[src/rtl/ring_link_arbiter_if.sv]
// Handshake bundle for one ring_link_arbiter: forward source, local source and outgoing link.
// Signal names are from the arbiter's side; the slave modport is the arbiter, master the environment.
interface ring_link_arbiter_if #(
    parameter int DataWidth = 64
);
    logic [DataWidth-1:0] fwd_data_i;
    logic                 fwd_valid_i;
    logic                 fwd_ready_o;
    logic [DataWidth-1:0] loc_data_i;
    logic                 loc_valid_i;
    logic                 loc_ready_o;
    logic [DataWidth-1:0] link_data_o;
    logic                 link_valid_o;
    logic                 link_ready_i;

    modport slave (
        input  fwd_data_i, fwd_valid_i,
        output fwd_ready_o,
        input  loc_data_i, loc_valid_i,
        output loc_ready_o,
        output link_data_o, link_valid_o,
        input  link_ready_i
    );

    modport master (
        output fwd_data_i, fwd_valid_i,
        input  fwd_ready_o,
        output loc_data_i, loc_valid_i,
        input  loc_ready_o,
        input  link_data_o, link_valid_o,
        output link_ready_i
    );
endinterface

[src/rtl/ring_link_arbiter.sv]
// Shares one outgoing ring link between forward and local traffic; forward wins, MaxBurst bounds each tenure.
// Define RING_LINK_ARB_STATS_EN to build the beat and stall counters; otherwise those outputs are tied to 0.
module ring_link_arbiter #(
    parameter int DataWidth = 64,
    parameter int MaxBurst  = 4,
    parameter int FifoDepth = 2
) (
    input  logic               clk_i,
    input  logic               rst_i,
    ring_link_arbiter_if.slave link_if,
    output logic [1:0]         grant_o,
    output logic [31:0]        fwd_beats_o,
    output logic [31:0]        loc_beats_o,
    output logic [31:0]        stall_cycles_o
);
    localparam int PtrW   = (FifoDepth > 1) ? $clog2(FifoDepth) : 1;
    localparam int CntW   = $clog2(FifoDepth + 1);
    localparam int BurstW = $clog2(MaxBurst + 1);

    // Encoding doubles as the grant_o value.
    typedef enum logic [1:0] {
        ST_IDLE = 2'b00,
        ST_FWD  = 2'b01,
        ST_LOC  = 2'b10
    } state_e;

    state_e               state_q, state_d;
    logic [BurstW-1:0]    burst_q, burst_d, burst_inc;
    logic [DataWidth-1:0] mem_q [FifoDepth];
    logic [PtrW-1:0]      wptr_q, rptr_q;
    logic [CntW-1:0]      count_q, count_d;
    logic                 full, empty;
    logic                 fwd_acc, loc_acc, push, pop;
    logic [DataWidth-1:0] push_data;

    function automatic logic [PtrW-1:0] ptr_next(input logic [PtrW-1:0] p);
        return (p == PtrW'(FifoDepth - 1)) ? '0 : p + 1'b1;
    endfunction

    assign full  = (count_q == CntW'(FifoDepth));
    assign empty = (count_q == '0);

    assign link_if.fwd_ready_o  = (state_q == ST_FWD) && !full;
    assign link_if.loc_ready_o  = (state_q == ST_LOC) && !full;
    assign link_if.link_valid_o = !empty;
    assign link_if.link_data_o  = empty ? '0 : mem_q[rptr_q];
    assign grant_o              = state_q;

    assign fwd_acc   = link_if.fwd_valid_i && link_if.fwd_ready_o;
    assign loc_acc   = link_if.loc_valid_i && link_if.loc_ready_o;
    assign push      = fwd_acc || loc_acc;
    assign pop       = !empty && link_if.link_ready_i;
    assign push_data = fwd_acc ? link_if.fwd_data_i : link_if.loc_data_i;

    // NOTE: every signal assigned in a combinational block gets a default first, so no path can infer a latch.
    always_comb begin
        state_d   = state_q;
        burst_inc = burst_q;
        if (push && burst_q != BurstW'(MaxBurst)) begin
            burst_inc = burst_q + 1'b1;
        end
        // The burst limit looks at the count including this cycle's beat, so the switch lands without an extra beat.
        case (state_q)
            ST_IDLE: begin
                if (link_if.fwd_valid_i)      state_d = ST_FWD;
                else if (link_if.loc_valid_i) state_d = ST_LOC;
            end
            ST_FWD: begin
                if (!link_if.fwd_valid_i) begin
                    state_d = link_if.loc_valid_i ? ST_LOC : ST_IDLE;
                end else if (link_if.loc_valid_i && burst_inc == BurstW'(MaxBurst)) begin
                    state_d = ST_LOC;
                end
            end
            ST_LOC: begin
                if (!link_if.loc_valid_i) begin
                    state_d = link_if.fwd_valid_i ? ST_FWD : ST_IDLE;
                end else if (link_if.fwd_valid_i && burst_inc == BurstW'(MaxBurst)) begin
                    state_d = ST_FWD;
                end
            end
            default: state_d = ST_IDLE;
        endcase
        burst_d = (state_d != state_q) ? '0 : burst_inc;
    end

    always_comb begin
        count_d = count_q;
        if (push && !pop)      count_d = count_q + 1'b1;
        else if (!push && pop) count_d = count_q - 1'b1;
    end

    always_ff @(posedge clk_i) begin
        if (rst_i) begin
            state_q <= ST_IDLE;
            burst_q <= '0;
            wptr_q  <= '0;
            rptr_q  <= '0;
            count_q <= '0;
        end else begin
            state_q <= state_d;
            burst_q <= burst_d;
            count_q <= count_d;
            if (push) wptr_q <= ptr_next(wptr_q);
            if (pop)  rptr_q <= ptr_next(rptr_q);
        end
    end

    // NOTE: FIFO storage is deliberately not reset; the head is masked while empty so stale data never escapes.
    always_ff @(posedge clk_i) begin
        if (push) mem_q[wptr_q] <= push_data;
    end

`ifdef RING_LINK_ARB_STATS_EN
    logic [31:0] fwd_beats_q, loc_beats_q, stall_q;

    always_ff @(posedge clk_i) begin
        if (rst_i) begin
            fwd_beats_q <= '0;
            loc_beats_q <= '0;
            stall_q     <= '0;
        end else begin
            if (fwd_acc && fwd_beats_q != '1) fwd_beats_q <= fwd_beats_q + 1'b1;
            if (loc_acc && loc_beats_q != '1) loc_beats_q <= loc_beats_q + 1'b1;
            if (!empty && !link_if.link_ready_i && stall_q != '1) stall_q <= stall_q + 1'b1;
        end
    end

    assign fwd_beats_o    = fwd_beats_q;
    assign loc_beats_o    = loc_beats_q;
    assign stall_cycles_o = stall_q;
`else
    assign fwd_beats_o    = '0;
    assign loc_beats_o    = '0;
    assign stall_cycles_o = '0;
`endif
endmodule

[src/flat_wrapper.sv]
// flat-port wrapper written by rule: the top's interface ports become plain ports
module ring_link_arbiter_flat 
#(
    parameter int DataWidth = 64,
    parameter int MaxBurst  = 4,
    parameter int FifoDepth = 2
)
  (clk_i, rst_i, grant_o, fwd_beats_o, loc_beats_o, stall_cycles_o, link_if_fwd_data_i, link_if_fwd_valid_i, link_if_fwd_ready_o, link_if_loc_data_i, link_if_loc_valid_i, link_if_loc_ready_o, link_if_link_data_o, link_if_link_valid_o, link_if_link_ready_i);
  ring_link_arbiter_if #(.DataWidth(DataWidth)) link_if_i ();
  input  logic clk_i;
  input  logic rst_i;
  output logic [1:0] grant_o;
  output logic [31:0] fwd_beats_o;
  output logic [31:0] loc_beats_o;
  output logic [31:0] stall_cycles_o;
  input wire logic [$bits(link_if_i.fwd_data_i)-1:0] link_if_fwd_data_i;
  input wire logic [$bits(link_if_i.fwd_valid_i)-1:0] link_if_fwd_valid_i;
  output wire logic [$bits(link_if_i.fwd_ready_o)-1:0] link_if_fwd_ready_o;
  input wire logic [$bits(link_if_i.loc_data_i)-1:0] link_if_loc_data_i;
  input wire logic [$bits(link_if_i.loc_valid_i)-1:0] link_if_loc_valid_i;
  output wire logic [$bits(link_if_i.loc_ready_o)-1:0] link_if_loc_ready_o;
  output wire logic [$bits(link_if_i.link_data_o)-1:0] link_if_link_data_o;
  output wire logic [$bits(link_if_i.link_valid_o)-1:0] link_if_link_valid_o;
  input wire logic [$bits(link_if_i.link_ready_i)-1:0] link_if_link_ready_i;
  assign link_if_i.fwd_data_i = link_if_fwd_data_i;
  assign link_if_i.fwd_valid_i = link_if_fwd_valid_i;
  assign link_if_fwd_ready_o = link_if_i.fwd_ready_o;
  assign link_if_i.loc_data_i = link_if_loc_data_i;
  assign link_if_i.loc_valid_i = link_if_loc_valid_i;
  assign link_if_loc_ready_o = link_if_i.loc_ready_o;
  assign link_if_link_data_o = link_if_i.link_data_o;
  assign link_if_link_valid_o = link_if_i.link_valid_o;
  assign link_if_i.link_ready_i = link_if_link_ready_i;
  ring_link_arbiter #(.DataWidth(DataWidth), .MaxBurst(MaxBurst), .FifoDepth(FifoDepth)) u_core (.clk_i(clk_i), .rst_i(rst_i), .link_if(link_if_i), .grant_o(grant_o), .fwd_beats_o(fwd_beats_o), .loc_beats_o(loc_beats_o), .stall_cycles_o(stall_cycles_o));
endmodule
[config.mk]
export PLATFORM = ihp-sg13g2
export DESIGN_NAME = ring_link_arbiter_flat
export DESIGN_NICKNAME = d
export VERILOG_FILES = /design/src/rtl/ring_link_arbiter_if.sv /design/src/rtl/ring_link_arbiter.sv /design/src/flat_wrapper.sv
export SDC_FILE = /design/constraint.sdc
export NUM_CORES = 1
export LEC_CHECK = 0
export BUFFER_PORTS_ARGS = -buffer_cell sg13g2_buf_2
export CORE_ASPECT_RATIO = 0.8
export CORE_UTILIZATION = 52
export CTS_CLUSTER_SIZE = 8
export DETAILED_ROUTE_END_ITERATION = 7
export PLACE_DENSITY = 0.93
export SYNTH_ARGS = -nofsm -noshare
export SYNTH_HDL_FRONTEND = slang
export SYNTH_SLANG_ARGS = --single-unit
[constraint.sdc]
create_clock -name clk_i -period 1.4 [get_ports clk_i]
set_input_delay 0 -clock clk_i [delete_from_list [all_inputs] [get_ports clk_i]]
set_output_delay 0 -clock clk_i [all_outputs]
set_load 0.01 [all_outputs]
==> flow_summary.yaml, run 1 <==
clock_tree:
  cts_made_buffers: 49
  clockBufferDepth: 3
  clk_pin_slew_ps: 20
  ctsHtreeMaxLevel: 5
  clock-sinks: 138
  clock_latency_ps: 360
  cts_tree: "built"
  cts-root-buf: "buf_8"
place:
  hpwlAfterDp_mm: 24.2
  gp_congestion: 0.577
  dp.cells: 1097
  dpl-instance-area_um2: 16800
  portBuffers: 201
timing:
  slew_headroom: 0.897
  tightest_slew_ps: 258
  hold_violations: 0
  finalSetupTns_ps: 0
  fin_hold_ws_ps: 193
  setup_viol: 0
  finalCritPeriodShare: 0.978
  fin_crit_ps: 1370
  report.final.slew_viol_count: 0
  drv_fanout: 1
  clock_skew_ps: 4.50
  fmax_mhz: 730
route:
  drtAntennaViolNets: 0
  dr.pass1.iters: 5
  wl_metal4_mm: 2.27
  wl_per_cell_um: 30.0
  wl_metal3_mm: 14.2
  post-route-drc-count: 0
  drt-initial-drc-count: 541
  routed_wl_mm: 38.9
  routed-via-count: 6816
  wl_metal2_mm: 22.4
  via_per_inst: 5.26
run_status:
  violations: "max-fanout violations"
  outcome: "complete, but fails checks"
die:
  die_w_um: 220
  rows: 38
  start_util: 0.539
  n_tap_cell: 0
  pin_count: 298
  core_area_um2: 26500
  die_h_um: 183
  dieArea_um2: 40400
logic_synthesis:
  synth_ff_type: "dfrbpq_1"
  syn_inst: 730
  yosys.area.top_type: "dfrbpq_1"
  avgSynthCellArea_um2: 19.6
  synth_top_area_frac: 0.473
  yosys_warnings: 1
  yosysSeqAreaShare: 0.473
  yosys-top-cells-area: "dfrbpq_1 (47%), mux2_1 (16%), mux2_2 (9.1%)"
  ys_types: 33
  netlist_area_um2: 14300
  ys_seq_elements: 138
final_layout:
  syn2layout_area_growth_pct: 44.6
  drive_gt1_frac: 0.277
  finalNonFillerCells: 1297
  multi_input_area_um2: 5800
  seq_area_um2: 6760
  layout.nets: 1422
  diodes: 0
  final_cell_area_um2: 20700
  fillers: 940
grt:
  antenna_found_initial: 0
  grt_pass1_wl_mm: 56.3
  grt_pass1_vias: 6964
  grt-ovfl-total: 0
  grt_use_total: 0.126
  grt_max_degree: 17
worst_hold_path:
  hp-class: "primary input to flop"
pwr:
  clock_power_share: 0.343
  leakage_nw: 586
  ir_drop_mv: 12.0
  power.density_nw_per_um2: 687
  seqPwrFrac: 0.515
  power_frac_comb: 0.142
  p_switching_mw: 2.71
  power_mw: 14.2
  swShare: 0.191
  cellInternalPower_mw: 11.5
setup_path:
  endpoint_kind: "flop"
  startpoint_type: "flop"
  cp.required_ps: 1630
  criticalPathCategory: "flop to flop"
  cp.arrival_ps: 1600
  crit_fanout: 7
flow_run:
  drv_cap: 0
==> through the flow <==
step                       util  setup WS, ps
after floorplan               -           243
after global placement    0.634          92.1
after detailed placement  0.634          49.4
after CTS                 0.775          1.27
after global routing      0.779         -19.1
final                     0.779          30.3
==> kinds of logic after synthesis <==
| kind of cell | share of synthesized area |
|---|---|
| AO/OA/AOI/OAI | 0.0528 |
| XOR/XNOR | 0.00304 |
| buffers and inverters | 0.121 |
| flip-flops | 0.473 |
| multiplexers | 0.254 |
| other | 0.00101 |
| AND/OR/NAND/NOR | 0.0953 |
==> final cells by class <==
class,count,share of cell area
inverter,6,0.00158
multi-input combinational,440,0.281
timing repair buffer,420,0.233
clock inverter,10,0.00263
clock buffer,49,0.0727
tie,234,0.0821
sequential,138,0.327
==> layout by cell type, fill, tap and decap left out, drive strengths merged <==
cell         Yosys  final
or2              1      1
nor2             5      5
dfrbpq         138    138
tielo            1     96
mux2           194    194
a221oi           2      2
xnor2            1      1
nand2           74     74
nand3            1      1
nand2b          66     66
o21ai            3      3
a21oi           75     75
and2             1      1
nor2b            3      3
nor4             1      1
a21o             1      1
inv              6     16
buf            144    336
dlygate4sd3      0    133
nand3b           2      2
nor3             8      8
xor2             2      2
tiehi            1    138
==> power groups by stage <==
stage          registers, mW  logic, mW  clock network, mW
2_1_floorplan           7.15       1.35                  0
3_3_place_gp            7.28       1.60                  0
3_5_place_dp            7.33       1.66                  0
4_1_cts                 7.30       1.91               4.87
5_1_grt                 7.40       2.19               5.12
6_report                7.31       2.02               4.87
==> final timing paths <==
check,from,endpoint,slack [ps],cells after the start
worst max-delay path,u_core.grant_o[0],u_core.mem_q[1][0],30,6
worst min-delay path,link_if_loc_valid_i,u_core.grant_o[0],190,3
worst max register to register,u_core.grant_o[0],u_core.mem_q[1][0],30,6
worst min register to register,u_core.mem_q[0][40],u_core.mem_q[0][40],310,1
==> what timing repair did <==
item | CTS | global route
resized for setup | 3 | 13
hold buffers | 133 | 0
setup buffers | 0 | 8
hold endpoints to repair | 138 | 0
endpoints found under the setup margin | 41 | 139
pin swaps | 0 | 4
==> worst max-delay path: stages (launching register included) <==
cell and delay, ps:
dfrbpq_1 190, nand3b_1 170, nor2_2 140, buf_2 180, buf_2 170, mux2_2 230, mux2_1 150
==> cells in the mapped netlist, types with 2 or more instances <==
master / count
buf_8: 11
mux2_1: 129
a221oi_1: 2
buf_1: 118
inv_1: 6
nand3b_1: 2
xor2_1: 2
nand2_1: 72
nand2_2: 2
nor2_1: 4
mux2_2: 65
buf_4: 2
nor2b_1: 2
nand2b_1: 65
dfrbpq_1: 138
a21oi_1: 74
nor3_1: 7
o21ai_1: 3
buf_16: 12
==> sequential cells by signal, summed over array words and instances (netlist names), named ones only <==
register        count
u_core.burst_q      3
u_core.count_q      2
u_core.grant_o      2
u_core.mem_q      128
u_core.rptr_q       1
u_core.wptr_q       1
==> routing by layer <==
layer / vias to the layer above / GRT usage / part of all wire
Metal3: 280 / 0.164 / 0.37
Metal2: 3145 / 0.346 / 0.58
Metal5: - / 0 / 0
Metal4: 0 / 0.0148 / 0.058
Metal1: 3391 / - / -
Power figures use the tool's default switching activity.
==> run 2: changes to the inputs <==
--- a/config.mk
+++ b/config.mk
@@ -6,8 +6,10 @@
 export NUM_CORES = 1
 export LEC_CHECK = 0
 export BUFFER_PORTS_ARGS = -buffer_cell sg13g2_buf_2
+export CELL_PAD_IN_SITES_DETAIL_PLACEMENT = 1
+export CELL_PAD_IN_SITES_GLOBAL_PLACEMENT = 2
 export CORE_ASPECT_RATIO = 0.8
-export CORE_UTILIZATION = 52
+export CORE_UTILIZATION = 34
 export CTS_CLUSTER_SIZE = 8
 export DETAILED_ROUTE_END_ITERATION = 7
 export PLACE_DENSITY = 0.93
==> run 2 against run 1 <==
The run still ends with max-fanout violations unresolved. Via count shrank 7.5%. Critical path type unchanged. Final cell count is essentially flat. Largest power group unchanged. First-iteration DRC count shrank 58%. Fmax grew 2.9%.
==> flow_summary.yaml, run 2 (synthesis results as in run 1) <==
final_layout:
  diodes: 0
  mostFrequentLayoutCell: "buf_2"
  regMostFlops: "u_core.mem_q"
  syn2layout_area_growth_pct: 44.2
  drive_gt1_frac: 0.277
  layout.nets: 1423
  top_regs: "u_core.mem_q (128), u_core.burst_q (3)"
  fillers: 2754
  largest_reg_flops: 128
  final_cell_area_um2: 20600
  layout_common_cells: "buf_2 (227), tiehi (138), dfrbpq_1 (137)"
  final_util: 0.496
die:
  die_w_um: 264
  pin_count: 298
  dieArea_um2: 57700
  core_area_um2: 41500
  rows: 48
  die_h_um: 218
  start_util: 0.344
  n_tap_cell: 0
worst_hold_path:
  whs_path_depth: 3
  min_to: "u_core.grant_o[0]"
  hp-class: "primary input to flop"
  hold_start: "link_if_loc_valid_i"
place:
  portBuffers: 201
  hpwlAfterDp_mm: 26.4
  gp_congestion: 0.544
  dpl-instance-area_um2: 16800
pwr:
  seqPwrFrac: 0.515
  clock_power_share: 0.344
  power.density_nw_per_um2: 684
  leakage_nw: 1350
  p_switching_mw: 2.62
  ir_drop_mv: 22.6
  cellInternalPower_mw: 11.5
  power_mw: 14.1
  swShare: 0.186
  power_frac_comb: 0.141
timing:
  clock_skew_ps: 6.31
  drv_fanout: 1
  finalSetupTns_ps: 0
  tightest_slew_ps: 259
  fin_crit_ps: 1330
  slew_headroom: 0.897
  fmax_mhz: 751
  setup_viol: 0
  finalCritPeriodShare: 0.951
  hold_violations: 0
  report.final.slew_viol_count: 0
  rsz0062_at_grt: "yes"
clock_tree:
  clock_latency_ps: 370
  ctsHtreeMaxLevel: 5
  cts_tree: "built"
  clk_pin_slew_ps: 30
  cts_made_buffers: 49
  cts-root-buf: "buf_8"
  clock-sinks: 138
  clockBufferDepth: 3
setup_path:
  criticalPathCategory: "flop to flop"
  cp.arrival_ps: 1580
  r2r-end: "u_core.mem_q[0][21]"
  startpoint_type: "flop"
  cp.required_ps: 1640
  crit_fanout: 8
  r2r_cells: 6
  rrSetupSlack_ps: 70
  timing.rr.start: "u_core.count_q[1]"
  endpoint_kind: "flop"
grt:
  antenna_found_initial: 0
  grt-ovfl-total: 0
  grt_max_degree: 17
  grt_use_total: 0.0838
  grt_pass1_wl_mm: 54.5
  grt_pass1_vias: 7118
route:
  routed-via-count: 6307
  via_per_inst: 4.86
  routed_wl_mm: 37.3
  post-route-drc-count: 0
  drtAntennaViolNets: 0
  dr.pass1.iters: 4
  drt-initial-drc-count: 226
  wl_per_cell_um: 28.7
run_status:
  outcome: "complete, but fails checks"
  violations: "max-fanout violations"
flow_run:
  drv_cap: 0
==> run 2: cell count changes in the layout (fill, tap and decap cells not counted), sizes merged <==
cell and change:
buf +1
==> run 2: worst max-delay path by stage <==
stage | startpoint | endpoint | slack, ps | cells past startpoint
2_1_floorplan | u_core.grant_o[1] | u_core.mem_q[0][0] | 240 | 8
3_3_place_gp | u_core.count_q[1] | u_core.mem_q[1][24] | 120 | 6
3_5_place_dp | u_core.count_q[1] | u_core.mem_q[0][24] | 60 | 6
4_1_cts | u_core.count_q[1] | link_if_link_data_o[10] | 20 | 5
5_1_grt | flop | link_if_link_data_o[29] | -20 | 6
6_report | u_core.count_q[1] | u_core.mem_q[0][21] | 70 | 6
==> run 2: worst max-delay path: stages (launching register included) <==
cell and delay (ps):
dfrbpq_1 250, nor2b_2 240, nor2_2 110, buf_8 110, buf_1 180, mux2_2 200
mux2_1 120
==> run 2: cell type report <==
cell class	count	area (µm²)	share of cell area
clock buffer	49	1500	0.0729
inverter	6	32.7	0.00158
clock inverter	10	54.4	0.00264
tie	234	1700	0.0824
multi-input combinational	440	5800	0.281
timing repair buffer	421	4770	0.231
sequential	138	6760	0.328
==> run 2: layer usage <==
layer	vias to the layer above	track usage	part of all wire	wire length, µm
Metal1	3385	-	-	-
Metal2	2873	0.224	0.59	22200
Metal3	49	0.121	0.39	14400
Metal4	0	0.00111	0.018	660
Metal5	-	0	0	0
==> run 2: power by group through the flow <==
stage | sequential [mW] | clock, mW | combinational, mW
2_1_floorplan | 7.15 | 0 | 1.35
3_3_place_gp | 7.29 | 0 | 1.64
3_5_place_dp | 7.32 | 0 | 1.69
4_1_cts | 7.28 | 4.92 | 1.94
5_1_grt | 7.37 | 5.11 | 2.18
6_report | 7.27 | 4.86 | 1.98
==> run 2: timing repair <==
item	4_1_cts	5_1_grt
hold buffers	133	0
setup endpoints to repair	41	65
hold endpoints to repair	138	0
setup buffers	0	1
gates resized for setup	4	11
==> run 2: per-stage QoR <==
step	hold slack (ps)	setup WS [ps]	instances
global route	172	-15.4	1298
global placement	121	120	1105
floorplan	70.5	243	962
finish	181	69.0	1298
CTS	171	20.6	1297
detailed placement	126	60.0	1105
==> run 3: changes to the inputs <==
--- a/config.mk
+++ b/config.mk
@@ -9,10 +9,11 @@
 export CELL_PAD_IN_SITES_DETAIL_PLACEMENT = 1
 export CELL_PAD_IN_SITES_GLOBAL_PLACEMENT = 2
 export CORE_ASPECT_RATIO = 0.8
-export CORE_UTILIZATION = 34
+export CORE_UTILIZATION = 35
+export CTS_BUF_LIST = sg13g2_buf_2 sg13g2_buf_4 sg13g2_buf_8
 export CTS_CLUSTER_SIZE = 8
 export DETAILED_ROUTE_END_ITERATION = 7
-export PLACE_DENSITY = 0.93
+export PLACE_DENSITY = 0.95
 export SYNTH_ARGS = -nofsm -noshare
 export SYNTH_HDL_FRONTEND = slang
 export SYNTH_SLANG_ARGS = --single-unit
==> run 3 against run 2 <==
The flow still finishes with violations (max-fanout violations). Worst setup slack improved by 43 ps. Total power decreased by 6.7%. Sequential power about the same. Non-clock buffer count decreased by 12. Combinational power about the same. Largest cell class unchanged.
==> flow_summary.yaml, run 3 (synthesis results as in run 1) <==
timing:
  hold_violations: 0
  tightest_slew_ps: 273
  report.final.slew_viol_count: 0
  slew_headroom: 0.891
  fmax_mhz: 776
  clock_skew_ps: 8.77
  finalSetupTns_ps: 0
  setup_viol: 0
  rsz0062_at_grt: "no"
  fin_crit_ps: 1290
  finalCritPeriodShare: 0.920
  drv_fanout: 1
clock_tree:
  clk_pin_slew_ps: 30
  clock_latency_ps: 300
  clock-sinks: 138
  cts_made_buffers: 49
  ctsHtreeMaxLevel: 5
  cts_tree: "built"
  cts-root-buf: "buf_8"
  clockBufferDepth: 3
final_layout:
  layout.nets: 1411
  final_util: 0.501
  syn2layout_area_growth_pct: 40.4
  layout_common_cells: "buf_2 (222), tiehi (138), dfrbpq_1 (137)"
  regMostFlops: "u_core.mem_q"
  drive_gt1_frac: 0.276
  largest_reg_flops: 128
  top_regs: "u_core.mem_q (128), u_core.burst_q (3)"
  mostFrequentLayoutCell: "buf_2"
  fillers: 2681
  diodes: 0
worst_hold_path:
  hold_start: "rst_i"
  hp-class: "primary input to flop"
  whs_path_depth: 3
  min_to: "u_core.count_q[0]"
die:
  die_w_um: 261
  dieArea_um2: 56300
  pin_count: 298
  core_area_um2: 40100
  rows: 47
  n_tap_cell: 0
  start_util: 0.357
  die_h_um: 216
route:
  dr.pass1.iters: 4
  drtAntennaViolNets: 0
  post-route-drc-count: 0
  routed-via-count: 6342
  wl_metal3_mm: 14.0
  routed_wl_mm: 37.4
  wl_metal2_mm: 22.6
  wl_per_cell_um: 29.1
  drt-initial-drc-count: 226
  via_per_inst: 4.93
  wl_metal4_um: 762
place:
  gp_congestion: 0.553
  hpwlAfterDp_mm: 26.7
  portBuffers: 201
setup_path:
  cp.arrival_ps: 1470
  r2r-end: "u_core.mem_q[1][3]"
  criticalPathCategory: "flop to flop"
  endpoint_kind: "flop"
  cp.required_ps: 1580
  timing.rr.start: "u_core.grant_o[1]"
  rrSetupSlack_ps: 110
  crit_fanout: 8
  r2r_cells: 7
  startpoint_type: "flop"
pwr:
  leakage_nw: 1280
  ir_drop_mv: 9.62
  power_mw: 13.2
  power.density_nw_per_um2: 656
grt:
  grt_max_degree: 17
  grt-ovfl-total: 0
  grt_pass1_vias: 7000
  grt_use_total: 0.0855
  antenna_found_initial: 0
  grt_pass1_wl_mm: 54.3
run_status:
  outcome: "complete, but fails checks"
  violations: "max-fanout violations"
flow_run:
  drv_cap: 0
run 3: how the worst max path moves through the flow:
stage | start | to | slack, ps | cells after the start
6_report | u_core.grant_o[1] | u_core.mem_q[1][3] | 110 | 7
5_1_grt | u_core.count_q[1] | link_if_link_data_o[30] | 7 | 6
4_1_cts | u_core.count_q[1] | link_if_link_data_o[27] | 30 | 6
3_5_place_dp | u_core.count_q[1] | u_core.mem_q[1][24] | 80 | 6
3_3_place_gp | u_core.grant_o[1] | u_core.mem_q[0][36] | 120 | 6
2_1_floorplan | u_core.grant_o[1] | u_core.mem_q[0][0] | 240 | 8
run 3: critical path, cell delays in order, from the launching register on:
cell and delay [ps]:
dfrbpq_1 180, buf_1 150, nand3b_1 160, a21oi_2 150, nand2_2 80, buf_4 110, buf_1 160, mux2_1 180
run 3: routing by layer:
layer / vias to the layer above / share of wire / GRT usage
Metal1: 3366 / - / -
Metal2: 2890 / 0.60 / 0.239
Metal3: 86 / 0.37 / 0.118
Metal4: 0 / 0.020 / 0.000158
Metal5: - / 0 / 0
run 3: metrics by stage:
| stage | worst slack [ps] | instance area (µm²) | hold WS, ps | std cells |
|---|---|---|---|---|
| after floorplan | 243 | 16000 | 70.5 | 962 |
| after detailed placement | 77.1 | 16900 | 187 | 1103 |
| after global routing | 7.17 | 20100 | 1.15 | 1286 |
| after CTS | 33.1 | 20000 | 0.265 | 1281 |
| final | 112 | 20100 | 17.6 | 1286 |
| after global placement | 118 | 16900 | 186 | 1103 |
run 3: power breakdown:
group | internal [mW] | total [mW] | switching [mW]
combinational | 1.20 | 1.97 | 0.770
sequential | 6.86 | 7.29 | 0.423
clock | 2.58 | 3.91 | 1.33
run 3: final cells by class:
cell class,instances,area [µm²],share of cell area
clock inverter,10,54.4,0.00271
sequential,138,6760,0.337
clock buffer,49,1160,0.0576
inverter,6,32.7,0.00163
timing repair buffer,409,4580,0.228
tie,234,1700,0.0846
multi-input combinational,440,5800,0.289
run 3: timing repair:
item	4_1_cts	5_1_grt
setup endpoints to repair	0	48
endpoints found under the hold margin	111	1
setup buffers	0	4
hold buffers	119	1
gates resized for setup	0	10
